<file path="config.mk">
export PLATFORM = asap7
export DESIGN_NAME = intn_addsub_pipe
export DESIGN_NICKNAME = d
export VERILOG_FILES = /design/src/rtl/intn_addsub_pipe_pkg.sv /design/src/rtl/intn_addsub_pipe_addsub_chunk.sv /design/src/rtl/intn_addsub_pipe.sv
export SDC_FILE = /design/constraint.sdc
export NUM_CORES = 1
export LEC_CHECK = 0
export BUFFER_PORTS_ARGS = -buffer_cell BUFx2_ASAP7_75t_R
export CAP_MARGIN = 20
export CORE_MARGIN = 2
export CORE_UTILIZATION = 50
export CORNER = BC
export CTS_BUF_LIST = BUFx16f_ASAP7_75t_R
export DETAILED_ROUTE_END_ITERATION = 8
export PLACE_DENSITY = 0.76
export SYNTH_ARGS = -nofsm -noshare
export SYNTH_HDL_FRONTEND = slang
export SYNTH_HIERARCHICAL = 1
export SYNTH_MINIMUM_KEEP_SIZE = 0
export SYNTH_SLANG_ARGS = --single-unit
</file>
<file path="constraint.sdc">
# times in ps, capacitances in fF
create_clock -name clk -period 730 [get_ports clk]
set_input_delay 36.5 -clock clk [delete_from_list [all_inputs] [get_ports clk]]
set_output_delay 36.5 -clock clk [all_outputs]
set_load 1 [all_outputs]
</file>
<file path="src/rtl/intn_addsub_pipe_pkg.sv">
// intn_addsub_pipe_pkg: shared ALU op encodings and operand-conditioning helpers
package intn_addsub_pipe_pkg;

  typedef enum logic [1:0] {
    OP_ADD  = 2'b00,
    OP_SUB  = 2'b01,
    OP_ADDC = 2'b10,
    OP_SUBC = 2'b11
  } op_e;

  function automatic logic op_inverts(input logic [1:0] op);
    return (op == OP_SUB) || (op == OP_SUBC);
  endfunction

  function automatic logic op_carry(input logic [1:0] op, input logic cin);
    return ((op == OP_ADDC) || (op == OP_SUBC)) ? cin : (op == OP_SUB);
  endfunction

endpackage

</file>
<file path="src/rtl/intn_addsub_pipe_addsub_chunk.sv">
// addsub_chunk: CHUNK-bit ripple segment with carry in and carry out
module addsub_chunk #(
  parameter int CHUNK = 8
) (
  input  logic [CHUNK-1:0] a,
  input  logic [CHUNK-1:0] b,
  input  logic             cin,
  output logic [CHUNK-1:0] sum,
  output logic             cout
);

  assign {cout, sum} = {1'b0, a} + {1'b0, b} + {{CHUNK{1'b0}}, cin};

endmodule

</file>
<file path="src/rtl/intn_addsub_pipe.sv">
// intn_addsub_pipe: carry-segmented pipelined add/sub with valid/ready handshake and flags
module intn_addsub_pipe
  import intn_addsub_pipe_pkg::*;
#(
  parameter int WIDTH = 16,
  parameter int CHUNK = 8
) (
  input  logic             clk,
  input  logic             rst,
  input  logic             in_valid,
  output logic             in_ready,
  input  logic [WIDTH-1:0] a,
  input  logic [WIDTH-1:0] b,
  input  logic [1:0]       op,
  input  logic             cin,
  output logic             out_valid,
  input  logic             out_ready,
  output logic [WIDTH-1:0] sum,
  output logic             cout,
  output logic             ovf,
  output logic             zero,
  output logic             neg
);

  localparam int STAGES = WIDTH / CHUNK;
  localparam int L      = STAGES - 1;

  if (CHUNK < 1) begin : bad_chunk
    $error("intn_addsub_pipe: CHUNK must be >= 1");
  end else if (WIDTH % CHUNK != 0) begin : bad_width
    $error("intn_addsub_pipe: WIDTH must be a multiple of CHUNK");
  end

  logic             adv;
  logic             c0;
  logic [WIDTH-1:0] b_eff;

  assign adv      = !(out_valid && !out_ready);
  assign in_ready = adv;
  assign b_eff    = op_inverts(op) ? ~b : b;
  assign c0       = op_carry(op, cin);

  for (genvar k = 0; k < STAGES; k++) begin : g
    localparam int LO = k * CHUNK;
    localparam int HI = LO + CHUNK;
    logic [WIDTH-LO-1:0] opa, opb;
    logic [CHUNK-1:0]    so;
    logic [HI-1:0]       sn, s;
    logic                ci, vi, co, v, c;
    if (k == 0) begin : src
      assign opa = a;
      assign opb = b_eff;
      assign ci  = c0;
      assign vi  = in_valid;
      assign sn  = so;
    end else begin : src
      assign opa = g[k-1].up.ua;
      assign opb = g[k-1].up.ub;
      assign ci  = g[k-1].c;
      assign vi  = g[k-1].v;
      assign sn  = {so, g[k-1].s};
    end
    addsub_chunk #(.CHUNK(CHUNK)) u_chunk (
      .a   (opa[CHUNK-1:0]),
      .b   (opb[CHUNK-1:0]),
      .cin (ci),
      .sum (so),
      .cout(co)
    );
    // stage k: finished low sum bits, segment carry and valid advance together unless stalled
    always_ff @(posedge clk) begin
      if (rst) begin
        v <= 1'b0;
        c <= 1'b0;
        s <= '0;
      end else if (adv) begin
        v <= vi;
        c <= co;
        s <= sn;
      end
    end
    if (k < STAGES - 1) begin : up
      logic [WIDTH-HI-1:0] ua, ub;
      // operand segments not yet summed ride along to the next stage
      always_ff @(posedge clk) begin
        if (rst) begin
          ua <= '0;
          ub <= '0;
        end else if (adv) begin
          ua <= opa[WIDTH-LO-1:CHUNK];
          ub <= opb[WIDTH-LO-1:CHUNK];
        end
      end
    end
  end

  assign out_valid = g[L].v;
  assign sum       = g[L].s;
  assign cout      = g[L].c;

  // status flags are computed from the final segment and registered alongside the sum
  always_ff @(posedge clk) begin
    if (rst) begin
      zero <= 1'b1;
      neg  <= 1'b0;
      ovf  <= 1'b0;
    end else if (adv) begin
      zero <= ~|g[L].sn;
      neg  <= g[L].so[CHUNK-1];
      ovf  <= (g[L].opa[CHUNK-1] == g[L].opb[CHUNK-1]) && (g[L].so[CHUNK-1] != g[L].opa[CHUNK-1]);
    end
  end

endmodule

</file>
==> results of run 1 <==
[logic make-up after synthesis]
group           count (synthesis)
simple gates                   82
compound gates                 63
xor+xnor                       38
fa+ha+maj                      18
buf+inv                        66
flops                          46
[cells in the final DEF, fill, tap and decap left out, types with 4 or more instances in the layout]
| cell | instances |
|---|---|
| XOR2x2_ASAP7_75t_R | 26 |
| INVx1_ASAP7_75t_R | 48 |
| FAx1_ASAP7_75t_R | 4 |
| NOR2x1_ASAP7_75t_R | 6 |
| AND2x2_ASAP7_75t_R | 12 |
| MAJx2_ASAP7_75t_R | 14 |
| DFFHQNx1_ASAP7_75t_R | 46 |
| BUFx2_ASAP7_75t_R | 60 |
| NAND2x1_ASAP7_75t_R | 28 |
| BUFx16f_ASAP7_75t_R | 6 |
| OR3x1_ASAP7_75t_R | 4 |
| AOI211x1_ASAP7_75t_R | 5 |
| AO21x1_ASAP7_75t_R | 8 |
| OR2x4_ASAP7_75t_R | 4 |
| XNOR2x2_ASAP7_75t_R | 11 |
| OR2x2_ASAP7_75t_R | 14 |
| OA211x2_ASAP7_75t_R | 45 |
| AND3x1_ASAP7_75t_R | 4 |
[per-layer routing]
layer | GRT usage [%] | routed length, um | vias to the layer above
M1 | - | - | 1120
M2 | 11.6 | 287 | 1369
M3 | 9.13 | 309 | 130
M4 | 2.58 | 72 | 31
M5 | 2.18 | 34 | 0
M6 | 0 | 0 | 0
M7 | 0 | 0 | -
[worst paths after layout]
kind                                 end  slack, ps  cells past startpoint
setup / recovery     g[0].c$_SDFFE_PP0N_        461                     12
hold / removal    out_valid$_SDFFE_PP0N_         15                      2
setup reg to reg       zero$_SDFFE_PP1N_        482                     11
hold reg to reg   out_valid$_SDFFE_PP0N_         39                      1
[worst max-delay path: cells and delay by family]
| kind | cells | cell delay, ps |
|---|---|---|
| adder cells (fa/ha/maj) | 4 | 91 |
| XOR/XNOR | 1 | 35 |
| AND/OR/NAND/NOR | 3 | 47 |
| AO/OA/AOI/OAI | 1 | 25 |
| buffers and inverters | 3 | 57 |
[state kept, by name, summed over array words and instances, names as in the netlist]
name,count
g.up.ub,8
g.s,8
zero,1
g.up.ua,8
sum,16
out_valid,1
ovf,1
g.c,1
cout,1
g.v,1
[through the flow]
step	hold slack (ps)	worst slack, ps
final	14.6	461
after global routing	13.2	455
after CTS	13.2	463
after detailed placement	38.1	424
after global placement	38.4	429
after floorplan	31.2	446
[final cells by class]
class	instances	area, sq um
fill	419	29.5
tap	64	1.87
inverter	51	2.33
clock inverter	2	0.160
sequential	46	13.4
clock buffer	6	1.92
timing repair buffer	60	4.37
multi-input combinational	201	23.9
[power breakdown]
part           internal (mW)  switching [mW]
clock                 0.0762          0.0399
combinational         0.0597          0.0436
sequential             0.112         0.00607
==> impl_results.html, run 1 <==
<table>
<tr><th>Metric</th><th>Value</th></tr>
<tr><th colspan="2">Floorplanning</th></tr>
<tr><td>Cell Rows</td><td>32</td></tr>
<tr><td>Width of the die</td><td>13.1 um</td></tr>
<tr><td>DIE HEIGHT</td><td>13.1 um</td></tr>
<tr><td>Floorplan Core Area</td><td>77.4 sq um</td></tr>
<tr><td>Number of top-level pins</td><td>61</td></tr>
<tr><td>Full die area</td><td>171 sq um</td></tr>
<tr><td>Starting density of the core</td><td>53.0%</td></tr>
<tr><th colspan="2">Logic synthesis</th></tr>
<tr><td>Post-synth net total</td><td>356</td></tr>
<tr><td>Synth top cells by count</td><td>INVx1_ASAP7_75t_R, DFFHQNx1_ASAP7_75t_R, OA211x2_ASAP7_75t_R, NAND2x1_ASAP7_75t_R, XOR2x2_ASAP7_75t_R</td></tr>
<tr><td>Largest area contributor in the synthesized netlist</td><td>DFFHQNx1_ASAP7_75t_R</td></tr>
<tr><td>#FFs+latches synth</td><td>46</td></tr>
<tr><td>Post-synthesis async set-or-reset flop share</td><td>0%</td></tr>
<tr><td>Post-synthesis cell count</td><td>313</td></tr>
<tr><td>Simple-gate share of the synthesized area</td><td>18.5%</td></tr>
<tr><td>Share of the synthesized area in the top cell type</td><td>32.7%</td></tr>
<tr><td>Synth warnings</td><td>34</td></tr>
<tr><td>Most common cell in the synthesized netlist</td><td>INVx1_ASAP7_75t_R</td></tr>
<tr><td>Primary flip-flop cell chosen by synthesis mapping</td><td>DFFHQNx1_ASAP7_75t_R</td></tr>
<tr><td>Fraction of the mapped netlist area in adder cells</td><td>6.46%</td></tr>
<tr><td>Combinational family with the most area after synthesis</td><td>simple AND/OR/NAND/NOR gates</td></tr>
<tr><td>Mean Syn Cell Area</td><td>0.131 sq um</td></tr>
<tr><td>Netlist area before placement</td><td>41.1 sq um</td></tr>
<tr><td>Synthesized-area fraction occupied by ao, oa, aoi and oai cells</td><td>18.4%</td></tr>
<tr><td>Register area share after synthesis</td><td>32.7%</td></tr>
<tr><td>Xor and xnor area share after synthesis</td><td>14.9%</td></tr>
<tr><td>Biggest area contributors in the synthesized netlist</td><td>DFFHQNx1_ASAP7_75t_R, OA211x2_ASAP7_75t_R, XOR2x2_ASAP7_75t_R</td></tr>
<tr><td>Distinct cell type count of the synthesized netlist</td><td>31</td></tr>
<tr><th colspan="2">Drt</th></tr>
<tr><td>Vias per cell</td><td>6.16</td></tr>
<tr><td>Drt drc</td><td>0</td></tr>
<tr><td>DRT antenna net count</td><td>0</td></tr>
<tr><td>Total number of vias</td><td>2650</td></tr>
<tr><td>Final wirelength</td><td>703 um</td></tr>
<tr><td>Number of DRC markers in iteration 0</td><td>58</td></tr>
<tr><td>Routed len/inst</td><td>1.63 um</td></tr>
<tr><td>First-pass iteration count of the detailed router</td><td>2</td></tr>
<tr><th colspan="2">Clock tree</th></tr>
<tr><td>CTS tree</td><td>built</td></tr>
<tr><td>CTS Sinks</td><td>46</td></tr>
<tr><td>Clock buffers created by TritonCTS</td><td>5</td></tr>
<tr><td>Post-cts hold buffer count</td><td>0</td></tr>
<tr><td>Cell chosen for the clock root</td><td>BUFx16f_ASAP7_75t_R</td></tr>
<tr><td>Count of cells resized by post-cts repair</td><td>0</td></tr>
<tr><td>Insertion delay to the later sink of the worst-skew pair</td><td>33 ps</td></tr>
<tr><td>Buffers inserted during post-CTS setup optimization</td><td>0</td></tr>
<tr><td>Clk pin slew, worst setup/hold paths</td><td>9 ps</td></tr>
<tr><td>Number of H-tree levels</td><td>2</td></tr>
<tr><td>Maximum root-to-sink buffer count</td><td>2</td></tr>
<tr><th colspan="2">Setup path</th></tr>
<tr><td>Crit-path slowest cell</td><td>XOR2x2_ASAP7_75t_R</td></tr>
<tr><td>CP Capture Type</td><td>flop</td></tr>
<tr><td>R2R Path Start</td><td>g[0].up.ub[0]$_SDFFE_PP0N_</td></tr>
<tr><td>Worst-path maximum fanout</td><td>17</td></tr>
<tr><td>Category of the most critical setup path</td><td>in -&gt; reg</td></tr>
<tr><td>Critical Path AT</td><td>296 ps</td></tr>
<tr><td>Crit path from</td><td>op[0]</td></tr>
<tr><td>Largest incremental delay on the critical path</td><td>35 ps</td></tr>
<tr><td>Cell Chain, Critical Path</td><td>BUFx2, XOR2x2, FAx1, INVx3, FAx1, INVx1, MAJx2, MAJx2, AND4x1, OR3x1, OR2x2, OA211x2</td></tr>
<tr><td>Element type at the critical path start</td><td>input pin</td></tr>
<tr><td>Data required time at the worst endpoint</td><td>757 ps</td></tr>
<tr><th colspan="2">Finish</th></tr>
<tr><td>Total Nets Final</td><td>408</td></tr>
<tr><td>Antenna diodes</td><td>0</td></tr>
<tr><td>Layout cell share with drive strength beyond 1</td><td>54.9%</td></tr>
<tr><td>Area Overhead vs Synth</td><td>16.8%</td></tr>
<tr><td>Post-Layout Cell Count</td><td>430</td></tr>
<tr><td>Share of the core filled with cells</td><td>62.0%</td></tr>
<tr><td>Post-layout instance area</td><td>48.0 sq um</td></tr>
<tr><th colspan="2">Timing</th></tr>
<tr><td>Fin Clk Skew</td><td>2.62 ps</td></tr>
<tr><td>Count of final setup violators</td><td>0</td></tr>
<tr><td>Shortest period the worst path allows</td><td>269 ps</td></tr>
<tr><td>Max transition margin</td><td>49.8%</td></tr>
<tr><td>Final Hold Fails</td><td>0</td></tr>
<tr><td>Post-route clock period utilization</td><td>36.8%</td></tr>
<tr><td>Upper clock frequency limit</td><td>3.72 GHz</td></tr>
<tr><td>Worst Tran Pin Value</td><td>161 ps</td></tr>
<tr><td>Total negative slack</td><td>0 ps</td></tr>
<tr><td>Total count of max-transition violations in the final report</td><td>0</td></tr>
<tr><td>Setup repair after global routing missed its margin</td><td>false</td></tr>
<tr><th colspan="2">Global routing</th></tr>
<tr><td>Vias in the first global route</td><td>2383</td></tr>
<tr><td>Global Route Usage Sum</td><td>5.19%</td></tr>
<tr><td>Overflow left after global routing</td><td>0</td></tr>
<tr><td>Wire length of the first global-routing pass</td><td>1150 um</td></tr>
<tr><td>Largest net degree at the start of global routing</td><td>56</td></tr>
<tr><th colspan="2">Flow run</th></tr>
<tr><td>Reported max-cap violation count</td><td>0</td></tr>
<tr><th colspan="2">Status</th></tr>
<tr><td>Status</td><td>finished clean</td></tr>
<tr><th colspan="2">Placement</th></tr>
<tr><td>DP Cell Count</td><td>422</td></tr>
<tr><td>Cell Area, Placed</td><td>45.9 sq um</td></tr>
<tr><td>Count of buffers inserted at the top-level ports</td><td>60</td></tr>
<tr><td>Placed wire-length estimate after detailed placement</td><td>570 um</td></tr>
<tr><td>Routability congestion estimate</td><td>0.544</td></tr>
<tr><th colspan="2">Power</th></tr>
<tr><td>Pleak</td><td>33.2 nW</td></tr>
<tr><td>Design Power</td><td>0.337 mW</td></tr>
<tr><td>Cell area power density</td><td>7030 nW/um^2</td></tr>
<tr><td>Peak supply drop</td><td>1.98 mV</td></tr>
<tr><th colspan="2">Worst hold path</th></tr>
<tr><td>Path class of the lowest-slack min-delay path</td><td>in -&gt; reg</td></tr>
<tr><td>Beginning of the worst hold path</td><td>rst</td></tr>
</table>
Note: power is estimated with default switching activity, not from simulation.
==> inputs of run 2 (changes only) <==
==> constraint.sdc (replaced) <==
# times in ps, capacitances in fF
create_clock -name clk -period 270 [get_ports clk]
set_input_delay 13.5 -clock clk [delete_from_list [all_inputs] [get_ports clk]]
set_output_delay 13.5 -clock clk [all_outputs]
set_load 1 [all_outputs]
==> run 2 against run 1 <==
Compared with the run above:
- core utilization rose by 0.32 points
- clock skew rose by 0.44 ps
- sequential share of layout area fell by 0.14 points
- worst hold slack got worse by 12 ps
- first-iteration DRC count rose by 14%
- sequential cell count did not move
- die area did not move
- clock power rose to 2.7 times the previous value
- worst setup slack got worse by 440 ps
- sequential power rose to 2.7 times the previous value
- final area rose by 0.52%
- global-route usage barely moved
- largest cell class unchanged
- highest routed layer unchanged
==> impl_results.html, run 2 (synthesis results as in run 1) <==
<table>
<tr><th>Metric</th><th>Value</th></tr>
<tr><th colspan="2">Clock tree</th></tr>
<tr><td>Number of H-tree levels</td><td>2 (unchanged)</td></tr>
<tr><td>Buffers inserted during post-CTS setup optimization</td><td>0 (unchanged)</td></tr>
<tr><td>CTS tree</td><td>built</td></tr>
<tr><td>Count of cells resized by post-cts repair</td><td>0 (unchanged)</td></tr>
<tr><td>Clock buffers created by TritonCTS</td><td>5 (unchanged)</td></tr>
<tr><td>Insertion delay to the later sink of the worst-skew pair</td><td>33 ps (about the same)</td></tr>
<tr><td>CTS Sinks</td><td>46 (unchanged)</td></tr>
<tr><td>Maximum root-to-sink buffer count</td><td>2 (unchanged)</td></tr>
<tr><td>Cell chosen for the clock root</td><td>BUFx16f_ASAP7_75t_R</td></tr>
<tr><td>Clk pin slew, worst setup/hold paths</td><td>10 ps (about the same)</td></tr>
<tr><th colspan="2">Timing</th></tr>
<tr><td>Worst Tran Pin Value</td><td>164 ps (+3.66 ps)</td></tr>
<tr><td>Upper clock frequency limit</td><td>4.05 GHz</td></tr>
<tr><td>Setup repair after global routing missed its margin</td><td>false</td></tr>
<tr><td>Fin Clk Skew</td><td>3.05 ps (+0.438 ps)</td></tr>
<tr><td>Post-route clock period utilization</td><td>91.3%</td></tr>
<tr><td>Total count of max-transition violations in the final report</td><td>0 (unchanged)</td></tr>
<tr><td>Max transition margin</td><td>48.7% (-1.1 points)</td></tr>
<tr><td>Final Hold Fails</td><td>0 (unchanged)</td></tr>
<tr><td>Shortest period the worst path allows</td><td>247 ps</td></tr>
<tr><td>Total negative slack</td><td>0 ps (unchanged)</td></tr>
<tr><td>Count of final setup violators</td><td>0 (unchanged)</td></tr>
<tr><th colspan="2">Finish</th></tr>
<tr><td>Area Overhead vs Synth</td><td>17.4%</td></tr>
<tr><td>Leading cell type in the layout, fill and taps excluded</td><td>BUFx2_ASAP7_75t_R</td></tr>
<tr><td>Area of the multi-input gates</td><td>23.9 sq um (unchanged)</td></tr>
<tr><td>Largest register FFs</td><td>16 (unchanged)</td></tr>
<tr><td>Layout cell share with drive strength beyond 1</td><td>55.3% (+0.37 points)</td></tr>
<tr><td>Antenna diodes</td><td>0 (unchanged)</td></tr>
<tr><td>Number of fillers in the final layout</td><td>407 (-2.9%)</td></tr>
<tr><td>Sequential standard cell area</td><td>13.4 sq um (unchanged)</td></tr>
<tr><td>Total Nets Final</td><td>411 (+0.74%)</td></tr>
<tr><td>Post-layout instance area</td><td>48.2 sq um (+0.52%)</td></tr>
<tr><td>Commonest cells after routing, fill and taps aside</td><td>BUFx2_ASAP7_75t_R, INVx1_ASAP7_75t_R, DFFHQNx1_ASAP7_75t_R, OA211x2_ASAP7_75t_R, NAND2x1_ASAP7_75t_R</td></tr>
<tr><th colspan="2">Placement</th></tr>
<tr><td>Placed wire-length estimate after detailed placement</td><td>577 um (+1.2%)</td></tr>
<tr><td>Cell Area, Placed</td><td>46.1 sq um (+0.38%)</td></tr>
<tr><td>Count of buffers inserted at the top-level ports</td><td>60 (unchanged)</td></tr>
<tr><td>Routability congestion estimate</td><td>0.547 (+0.44%)</td></tr>
<tr><th colspan="2">Drt</th></tr>
<tr><td>Number of DRC markers in iteration 0</td><td>66 (+14%)</td></tr>
<tr><td>Final wirelength</td><td>708 um (+0.71%)</td></tr>
<tr><td>Drt drc</td><td>0 (unchanged)</td></tr>
<tr><td>First-pass iteration count of the detailed router</td><td>2 (unchanged)</td></tr>
<tr><td>Sum of routed wire segments on M2</td><td>307 um (+7.0%)</td></tr>
<tr><td>M3 Routed Length</td><td>301 um (-2.6%)</td></tr>
<tr><td>DRT antenna net count</td><td>0 (unchanged)</td></tr>
<tr><td>Vias per cell</td><td>6.11 (-0.81%)</td></tr>
<tr><td>M4 wire length</td><td>65 um (-9.7%)</td></tr>
<tr><td>Total number of vias</td><td>2647 (-0.11%)</td></tr>
<tr><td>Routed len/inst</td><td>1.64 um (about the same)</td></tr>
<tr><th colspan="2">Flow run</th></tr>
<tr><td>Reported max-cap violation count</td><td>0 (unchanged)</td></tr>
<tr><th colspan="2">Setup path</th></tr>
<tr><td>Sum of buffers and inverters on the critical path</td><td>3 (unchanged)</td></tr>
<tr><td>Cell count of the worst reg-to-reg path</td><td>11 (unchanged)</td></tr>
<tr><td>Element type at the critical path start</td><td>flop</td></tr>
<tr><td>Crit-path slowest cell</td><td>DFFHQNx1_ASAP7_75t_R</td></tr>
<tr><td>R2R Path Start</td><td>g[0].up.ub[0]$_SDFFE_PP0N_</td></tr>
<tr><td>Critical Path AT</td><td>269 ps (-27 ps)</td></tr>
<tr><td>Largest incremental delay on the critical path</td><td>35 ps (about the same)</td></tr>
<tr><td>Cell family contributing the most delay on the critical path</td><td>adder cells</td></tr>
<tr><td>Worst path depth</td><td>11 (-1)</td></tr>
<tr><td>Data required time at the worst endpoint</td><td>292 ps (-465 ps)</td></tr>
<tr><td>Category of the most critical setup path</td><td>reg -&gt; reg</td></tr>
<tr><td>Cell Chain, Critical Path</td><td>INVx1, FAx1, INVx3, FAx1, INVx1, MAJx2, MAJx2, XOR2x2, NOR2x1, AND5x1, AO31x2</td></tr>
<tr><td>Worst-path maximum fanout</td><td>3 (-14)</td></tr>
<tr><td>CP Capture Type</td><td>flop</td></tr>
<tr><td>Crit path from</td><td>g[0].up.ub[0]$_SDFFE_PP0N_</td></tr>
<tr><th colspan="2">Global routing</th></tr>
<tr><td>Largest net degree at the start of global routing</td><td>56 (unchanged)</td></tr>
<tr><td>Overflow left after global routing</td><td>0 (unchanged)</td></tr>
<tr><td>Global Route Usage Sum</td><td>5.16% (-0.026 points)</td></tr>
<tr><td>Vias in the first global route</td><td>2473 (+3.8%)</td></tr>
<tr><td>Wire length of the first global-routing pass</td><td>1160 um (+0.87%)</td></tr>
<tr><th colspan="2">Floorplanning</th></tr>
<tr><td>Number of top-level pins</td><td>61 (unchanged)</td></tr>
<tr><td>Starting density of the core</td><td>53.0% (unchanged)</td></tr>
<tr><td>Full die area</td><td>171 sq um (unchanged)</td></tr>
<tr><td>Cell Rows</td><td>32 (unchanged)</td></tr>
<tr><td>DIE HEIGHT</td><td>13.1 um (unchanged)</td></tr>
<tr><td>Width of the die</td><td>13.1 um (unchanged)</td></tr>
<tr><td>Floorplan Core Area</td><td>77.4 sq um (unchanged)</td></tr>
<tr><th colspan="2">Power</th></tr>
<tr><td>Pleak</td><td>33.4 nW (+0.60%)</td></tr>
<tr><td>Cell area power density</td><td>18900 nW/um^2 (+170%)</td></tr>
<tr><td>Peak supply drop</td><td>5.68 mV (+190%)</td></tr>
<tr><th colspan="2">Worst hold path</th></tr>
<tr><td>Beginning of the worst hold path</td><td>in_valid</td></tr>
<tr><td>Path class of the lowest-slack min-delay path</td><td>in -&gt; reg</td></tr>
<tr><td>Worst hold path stage count</td><td>2 (unchanged)</td></tr>
<tr><th colspan="2">Status</th></tr>
<tr><td>Status</td><td>finished clean</td></tr>
</table>
[run 2: path summary, 6_finish.rpt]
| check | endpoint | slack, ps |
|---|---|---|
| min reg2reg | out_valid$_SDFFE_PP0N_ | 38 |
| max | zero$_SDFFE_PP1N_ | 23 |
| max reg2reg | zero$_SDFFE_PP1N_ | 23 |
| min | g[0].v$_SDFFE_PP0N_ | 3 |
[run 2: area by class of cell]
type	count	share of cell area [%]
timing repair buffer	63	9.58
inverter	51	4.84
clock inverter	2	0.333
sequential	46	27.8
multi-input combinational	201	49.6
clock buffer	6	3.99
tap	64	3.87
[run 2: stage by stage]
step	power, mW	setup WS [ps]	hold slack, ps	utilization, %	instances
6_report	0.914	23.4	2.80	62.3	433
5_1_grt	0.940	17.8	0.0957	62.3	433
4_1_cts	0.918	24.3	1.77	62.3	433
3_5_place_dp	0.606	18.6	24.6	59.5	424
3_3_place_gp	0.604	22.9	24.4	59.5	424
2_1_floorplan	0.561	9.48	8.23	-	313
[run 2: routing by layer]
layer  part of all wire, %  up-vias  GRT usage (%)
M7                       0        -              0
M6                       0        0              0
M5                     4.7        0           1.92
M4                     9.2       34           2.37
M3                      43      100           9.35
M2                      43     1385           11.7
M1                       -     1128              -
[run 2: timing repair]
action,in CTS,in global routing
hold endpoints to repair,2,0
hold buffers,1,0
endpoints found under the setup margin,0,0
[run 2: power by group]
part | internal [mW] | total [mW] | switching [mW]
registers | 0.302 | 0.319 | 0.0164
logic | 0.162 | 0.280 | 0.118
clock network | 0.206 | 0.315 | 0.109
total | 0.670 | 0.914 | 0.243
==> inputs of run 3 (changes only) <==
--- a/config.mk
+++ b/config.mk
@@ -12,6 +12,7 @@
 export CORNER = BC
 export CTS_BUF_LIST = BUFx16f_ASAP7_75t_R
 export DETAILED_ROUTE_END_ITERATION = 8
+export HOLD_SLACK_MARGIN = 3.0
 export PLACE_DENSITY = 0.76
 export SYNTH_ARGS = -nofsm -noshare
 export SYNTH_HDL_FRONTEND = slang
==> run 3 against run 2 <==
Compared with the run above:
- final cell count up 0.69%
- register-to-register slack about the same
- worst setup slack about the same
- largest cell class unchanged
- total power about the same
==> impl_results.html, run 3 (synthesis results as in run 1) <==
<table>
<tr><th>Metric</th><th>Value</th></tr>
<tr><th colspan="2">Status</th></tr>
<tr><td>Status</td><td>finished clean</td></tr>
<tr><th colspan="2">Finish</th></tr>
<tr><td>Leading cell type in the layout, fill and taps excluded</td><td>BUFx2_ASAP7_75t_R</td></tr>
<tr><td>Largest register FFs</td><td>16 (unchanged)</td></tr>
<tr><td>Post-Layout Cell Count</td><td>436 (+0.69%)</td></tr>
<tr><td>Share of the core filled with cells</td><td>62.6% (+0.28 points)</td></tr>
<tr><td>Area Overhead vs Synth</td><td>18.0%</td></tr>
<tr><td>Layout cell share with drive strength beyond 1</td><td>55.6% (+0.36 points)</td></tr>
<tr><td>Commonest cells after routing, fill and taps aside</td><td>BUFx2_ASAP7_75t_R, INVx1_ASAP7_75t_R, DFFHQNx1_ASAP7_75t_R, OA211x2_ASAP7_75t_R, NAND2x1_ASAP7_75t_R</td></tr>
<tr><td>Post-layout instance area</td><td>48.4 sq um (+0.45%)</td></tr>
<tr><td>Total Nets Final</td><td>414 (+0.73%)</td></tr>
<tr><td>Antenna diodes</td><td>0 (unchanged)</td></tr>
<tr><th colspan="2">Clock tree</th></tr>
<tr><td>Clk pin slew, worst setup/hold paths</td><td>10 ps (about the same)</td></tr>
<tr><td>CTS Sinks</td><td>46 (unchanged)</td></tr>
<tr><td>Number of H-tree levels</td><td>2 (unchanged)</td></tr>
<tr><td>Count of cells resized by post-cts repair</td><td>0 (unchanged)</td></tr>
<tr><td>Buffers inserted during post-CTS setup optimization</td><td>0 (unchanged)</td></tr>
<tr><td>Insertion delay to the later sink of the worst-skew pair</td><td>33 ps (about the same)</td></tr>
<tr><td>Clock buffers created by TritonCTS</td><td>5 (unchanged)</td></tr>
<tr><td>Maximum root-to-sink buffer count</td><td>2 (unchanged)</td></tr>
<tr><td>CTS tree</td><td>built</td></tr>
<tr><td>Post-cts hold buffer count</td><td>4 (+3)</td></tr>
<tr><td>Cell chosen for the clock root</td><td>BUFx16f_ASAP7_75t_R</td></tr>
<tr><th colspan="2">Power</th></tr>
<tr><td>Peak supply drop</td><td>5.68 mV (about the same)</td></tr>
<tr><td>Cell area power density</td><td>18900 nW/um^2 (-0.37%)</td></tr>
<tr><td>Pleak</td><td>33.6 nW (+0.39%)</td></tr>
<tr><td>Design Power</td><td>0.914 mW (about the same)</td></tr>
<tr><th colspan="2">Setup path</th></tr>
<tr><td>Category of the most critical setup path</td><td>reg -&gt; reg</td></tr>
<tr><td>Worst-path maximum fanout</td><td>3 (unchanged)</td></tr>
<tr><td>CP Capture Type</td><td>flop</td></tr>
<tr><td>Element type at the critical path start</td><td>flop</td></tr>
<tr><td>Setup slack of the most critical reg-to-reg path</td><td>23 ps (about the same)</td></tr>
<tr><td>Data required time at the worst endpoint</td><td>292 ps (about the same)</td></tr>
<tr><td>Critical Path AT</td><td>269 ps (about the same)</td></tr>
<tr><th colspan="2">Placement</th></tr>
<tr><td>Count of buffers inserted at the top-level ports</td><td>60 (unchanged)</td></tr>
<tr><td>Placed wire-length estimate after detailed placement</td><td>577 um (unchanged)</td></tr>
<tr><td>DP Cell Count</td><td>424 (unchanged)</td></tr>
<tr><td>Routability congestion estimate</td><td>0.547 (unchanged)</td></tr>
<tr><td>Cell Area, Placed</td><td>46.1 sq um (unchanged)</td></tr>
<tr><th colspan="2">Global routing</th></tr>
<tr><td>Vias in the first global route</td><td>2490 (+0.69%)</td></tr>
<tr><td>Wire length of the first global-routing pass</td><td>1170 um (+0.52%)</td></tr>
<tr><td>Global Route Usage Sum</td><td>5.19% (+0.021 points)</td></tr>
<tr><td>Overflow left after global routing</td><td>0 (unchanged)</td></tr>
<tr><td>Largest net degree at the start of global routing</td><td>56 (unchanged)</td></tr>
<tr><th colspan="2">Drt</th></tr>
<tr><td>First-pass iteration count of the detailed router</td><td>3 (+1)</td></tr>
<tr><td>Uppermost layer routed</td><td>M5</td></tr>
<tr><td>Vias per cell</td><td>6.12 (+0.17%)</td></tr>
<tr><td>Final wirelength</td><td>714 um (+0.85%)</td></tr>
<tr><td>Number of DRC markers in iteration 0</td><td>68 (+3.0%)</td></tr>
<tr><td>Drt drc</td><td>0 (unchanged)</td></tr>
<tr><td>M4 wire length</td><td>66 um (+1.5%)</td></tr>
<tr><td>DRT antenna net count</td><td>0 (unchanged)</td></tr>
<tr><td>Sum of routed wire segments on M2</td><td>308 um (+0.33%)</td></tr>
<tr><td>Total number of vias</td><td>2670 (+0.87%)</td></tr>
<tr><td>Routed len/inst</td><td>1.64 um (+0.15%)</td></tr>
<tr><td>M3 Routed Length</td><td>304 um (+1.0%)</td></tr>
<tr><th colspan="2">Timing</th></tr>
<tr><td>Worst Tran Pin Value</td><td>168 ps (+3.73 ps)</td></tr>
<tr><td>Count of final setup violators</td><td>0 (unchanged)</td></tr>
<tr><td>Setup repair after global routing missed its margin</td><td>false</td></tr>
<tr><td>Upper clock frequency limit</td><td>4.06 GHz (about the same)</td></tr>
<tr><td>Final Hold Fails</td><td>0 (unchanged)</td></tr>
<tr><td>Total negative slack</td><td>0 ps (unchanged)</td></tr>
<tr><td>Fin Clk Skew</td><td>3.23 ps (+0.173 ps)</td></tr>
<tr><td>Post-route clock period utilization</td><td>91.3% (about the same)</td></tr>
<tr><td>Total count of max-transition violations in the final report</td><td>0 (unchanged)</td></tr>
<tr><td>Max transition margin</td><td>47.5% (-1.2 points)</td></tr>
<tr><td>Shortest period the worst path allows</td><td>247 ps (-0.0377 ps)</td></tr>
<tr><th colspan="2">Floorplanning</th></tr>
<tr><td>Full die area</td><td>171 sq um (unchanged)</td></tr>
<tr><td>Number of top-level pins</td><td>61 (unchanged)</td></tr>
<tr><td>Cell Rows</td><td>32 (unchanged)</td></tr>
<tr><td>Starting density of the core</td><td>53.0% (unchanged)</td></tr>
<tr><td>DIE HEIGHT</td><td>13.1 um (unchanged)</td></tr>
<tr><td>Floorplan Core Area</td><td>77.4 sq um (unchanged)</td></tr>
<tr><td>Width of the die</td><td>13.1 um (unchanged)</td></tr>
<tr><th colspan="2">Flow run</th></tr>
<tr><td>Reported max-cap violation count</td><td>0 (unchanged)</td></tr>
<tr><th colspan="2">Worst hold path</th></tr>
<tr><td>Path class of the lowest-slack min-delay path</td><td>in -&gt; reg</td></tr>
</table>
==> run 3: changes by cell type in the layout (fill, tap and decap cells not counted) <==
cell and delta:
BUFx2_ASAP7_75t_R +3
==> run 3: metal layers <==
metal  up-vias  track usage [%]
M2        1395             11.7
M6           0                0
M1        1133                -
M5           0             2.04
M4          34             2.34
M7           -                0
M3         108             9.35
==> run 3: worst paths after layout <==
path | to | cells after the start | startpoint
worst max-delay path | zero$_SDFFE_PP1N_ | 11 | g[0].up.ub[0]$_SDFFE_PP0N_
worst min register to register | out_valid$_SDFFE_PP0N_ | 1 | g[0].v$_SDFFE_PP0N_
worst min-delay path | g[0].v$_SDFFE_PP0N_ | 3 | in_valid
worst max register to register | zero$_SDFFE_PP1N_ | 11 | g[0].up.ub[0]$_SDFFE_PP0N_
==> run 3: cell type report <==
class,count,area (sq um)
clock buffers,6,1.92
clock inverters,2,0.160
inverters,51,2.33
fillers,409,29.0
repair buffers,66,4.84
multi-input cells,201,23.9
flip-flops and latches,46,13.4
well taps,64,1.87
==> run 3: worst max-delay path: stages, from the launching register on <==
cell,delay (ps)
DFFHQNx1_ASAP7_75t_R,35
INVx1_ASAP7_75t_R,12
FAx1_ASAP7_75t_R,26
INVx3_ASAP7_75t_R,10
FAx1_ASAP7_75t_R,22
INVx1_ASAP7_75t_R,11
MAJx2_ASAP7_75t_R,21
MAJx2_ASAP7_75t_R,22
XOR2x2_ASAP7_75t_R,22
NOR2x1_ASAP7_75t_R,7
AND5x1_ASAP7_75t_R,31
AO31x2_ASAP7_75t_R,16
==> run 3: power by group <==
group / switching, mW / internal [mW]
logic: 0.118 / 0.163
registers: 0.0164 / 0.302
clock network: 0.109 / 0.206
==> run 3: through the flow <==
stage / hold WS (ps) / setup WS, ps
6_report: 15.1 / 23.4
5_1_grt: 12.8 / 17.8
4_1_cts: 14.2 / 24.3
3_5_place_dp: 24.6 / 18.6
3_3_place_gp: 24.4 / 22.9
2_1_floorplan: 8.23 / 9.48
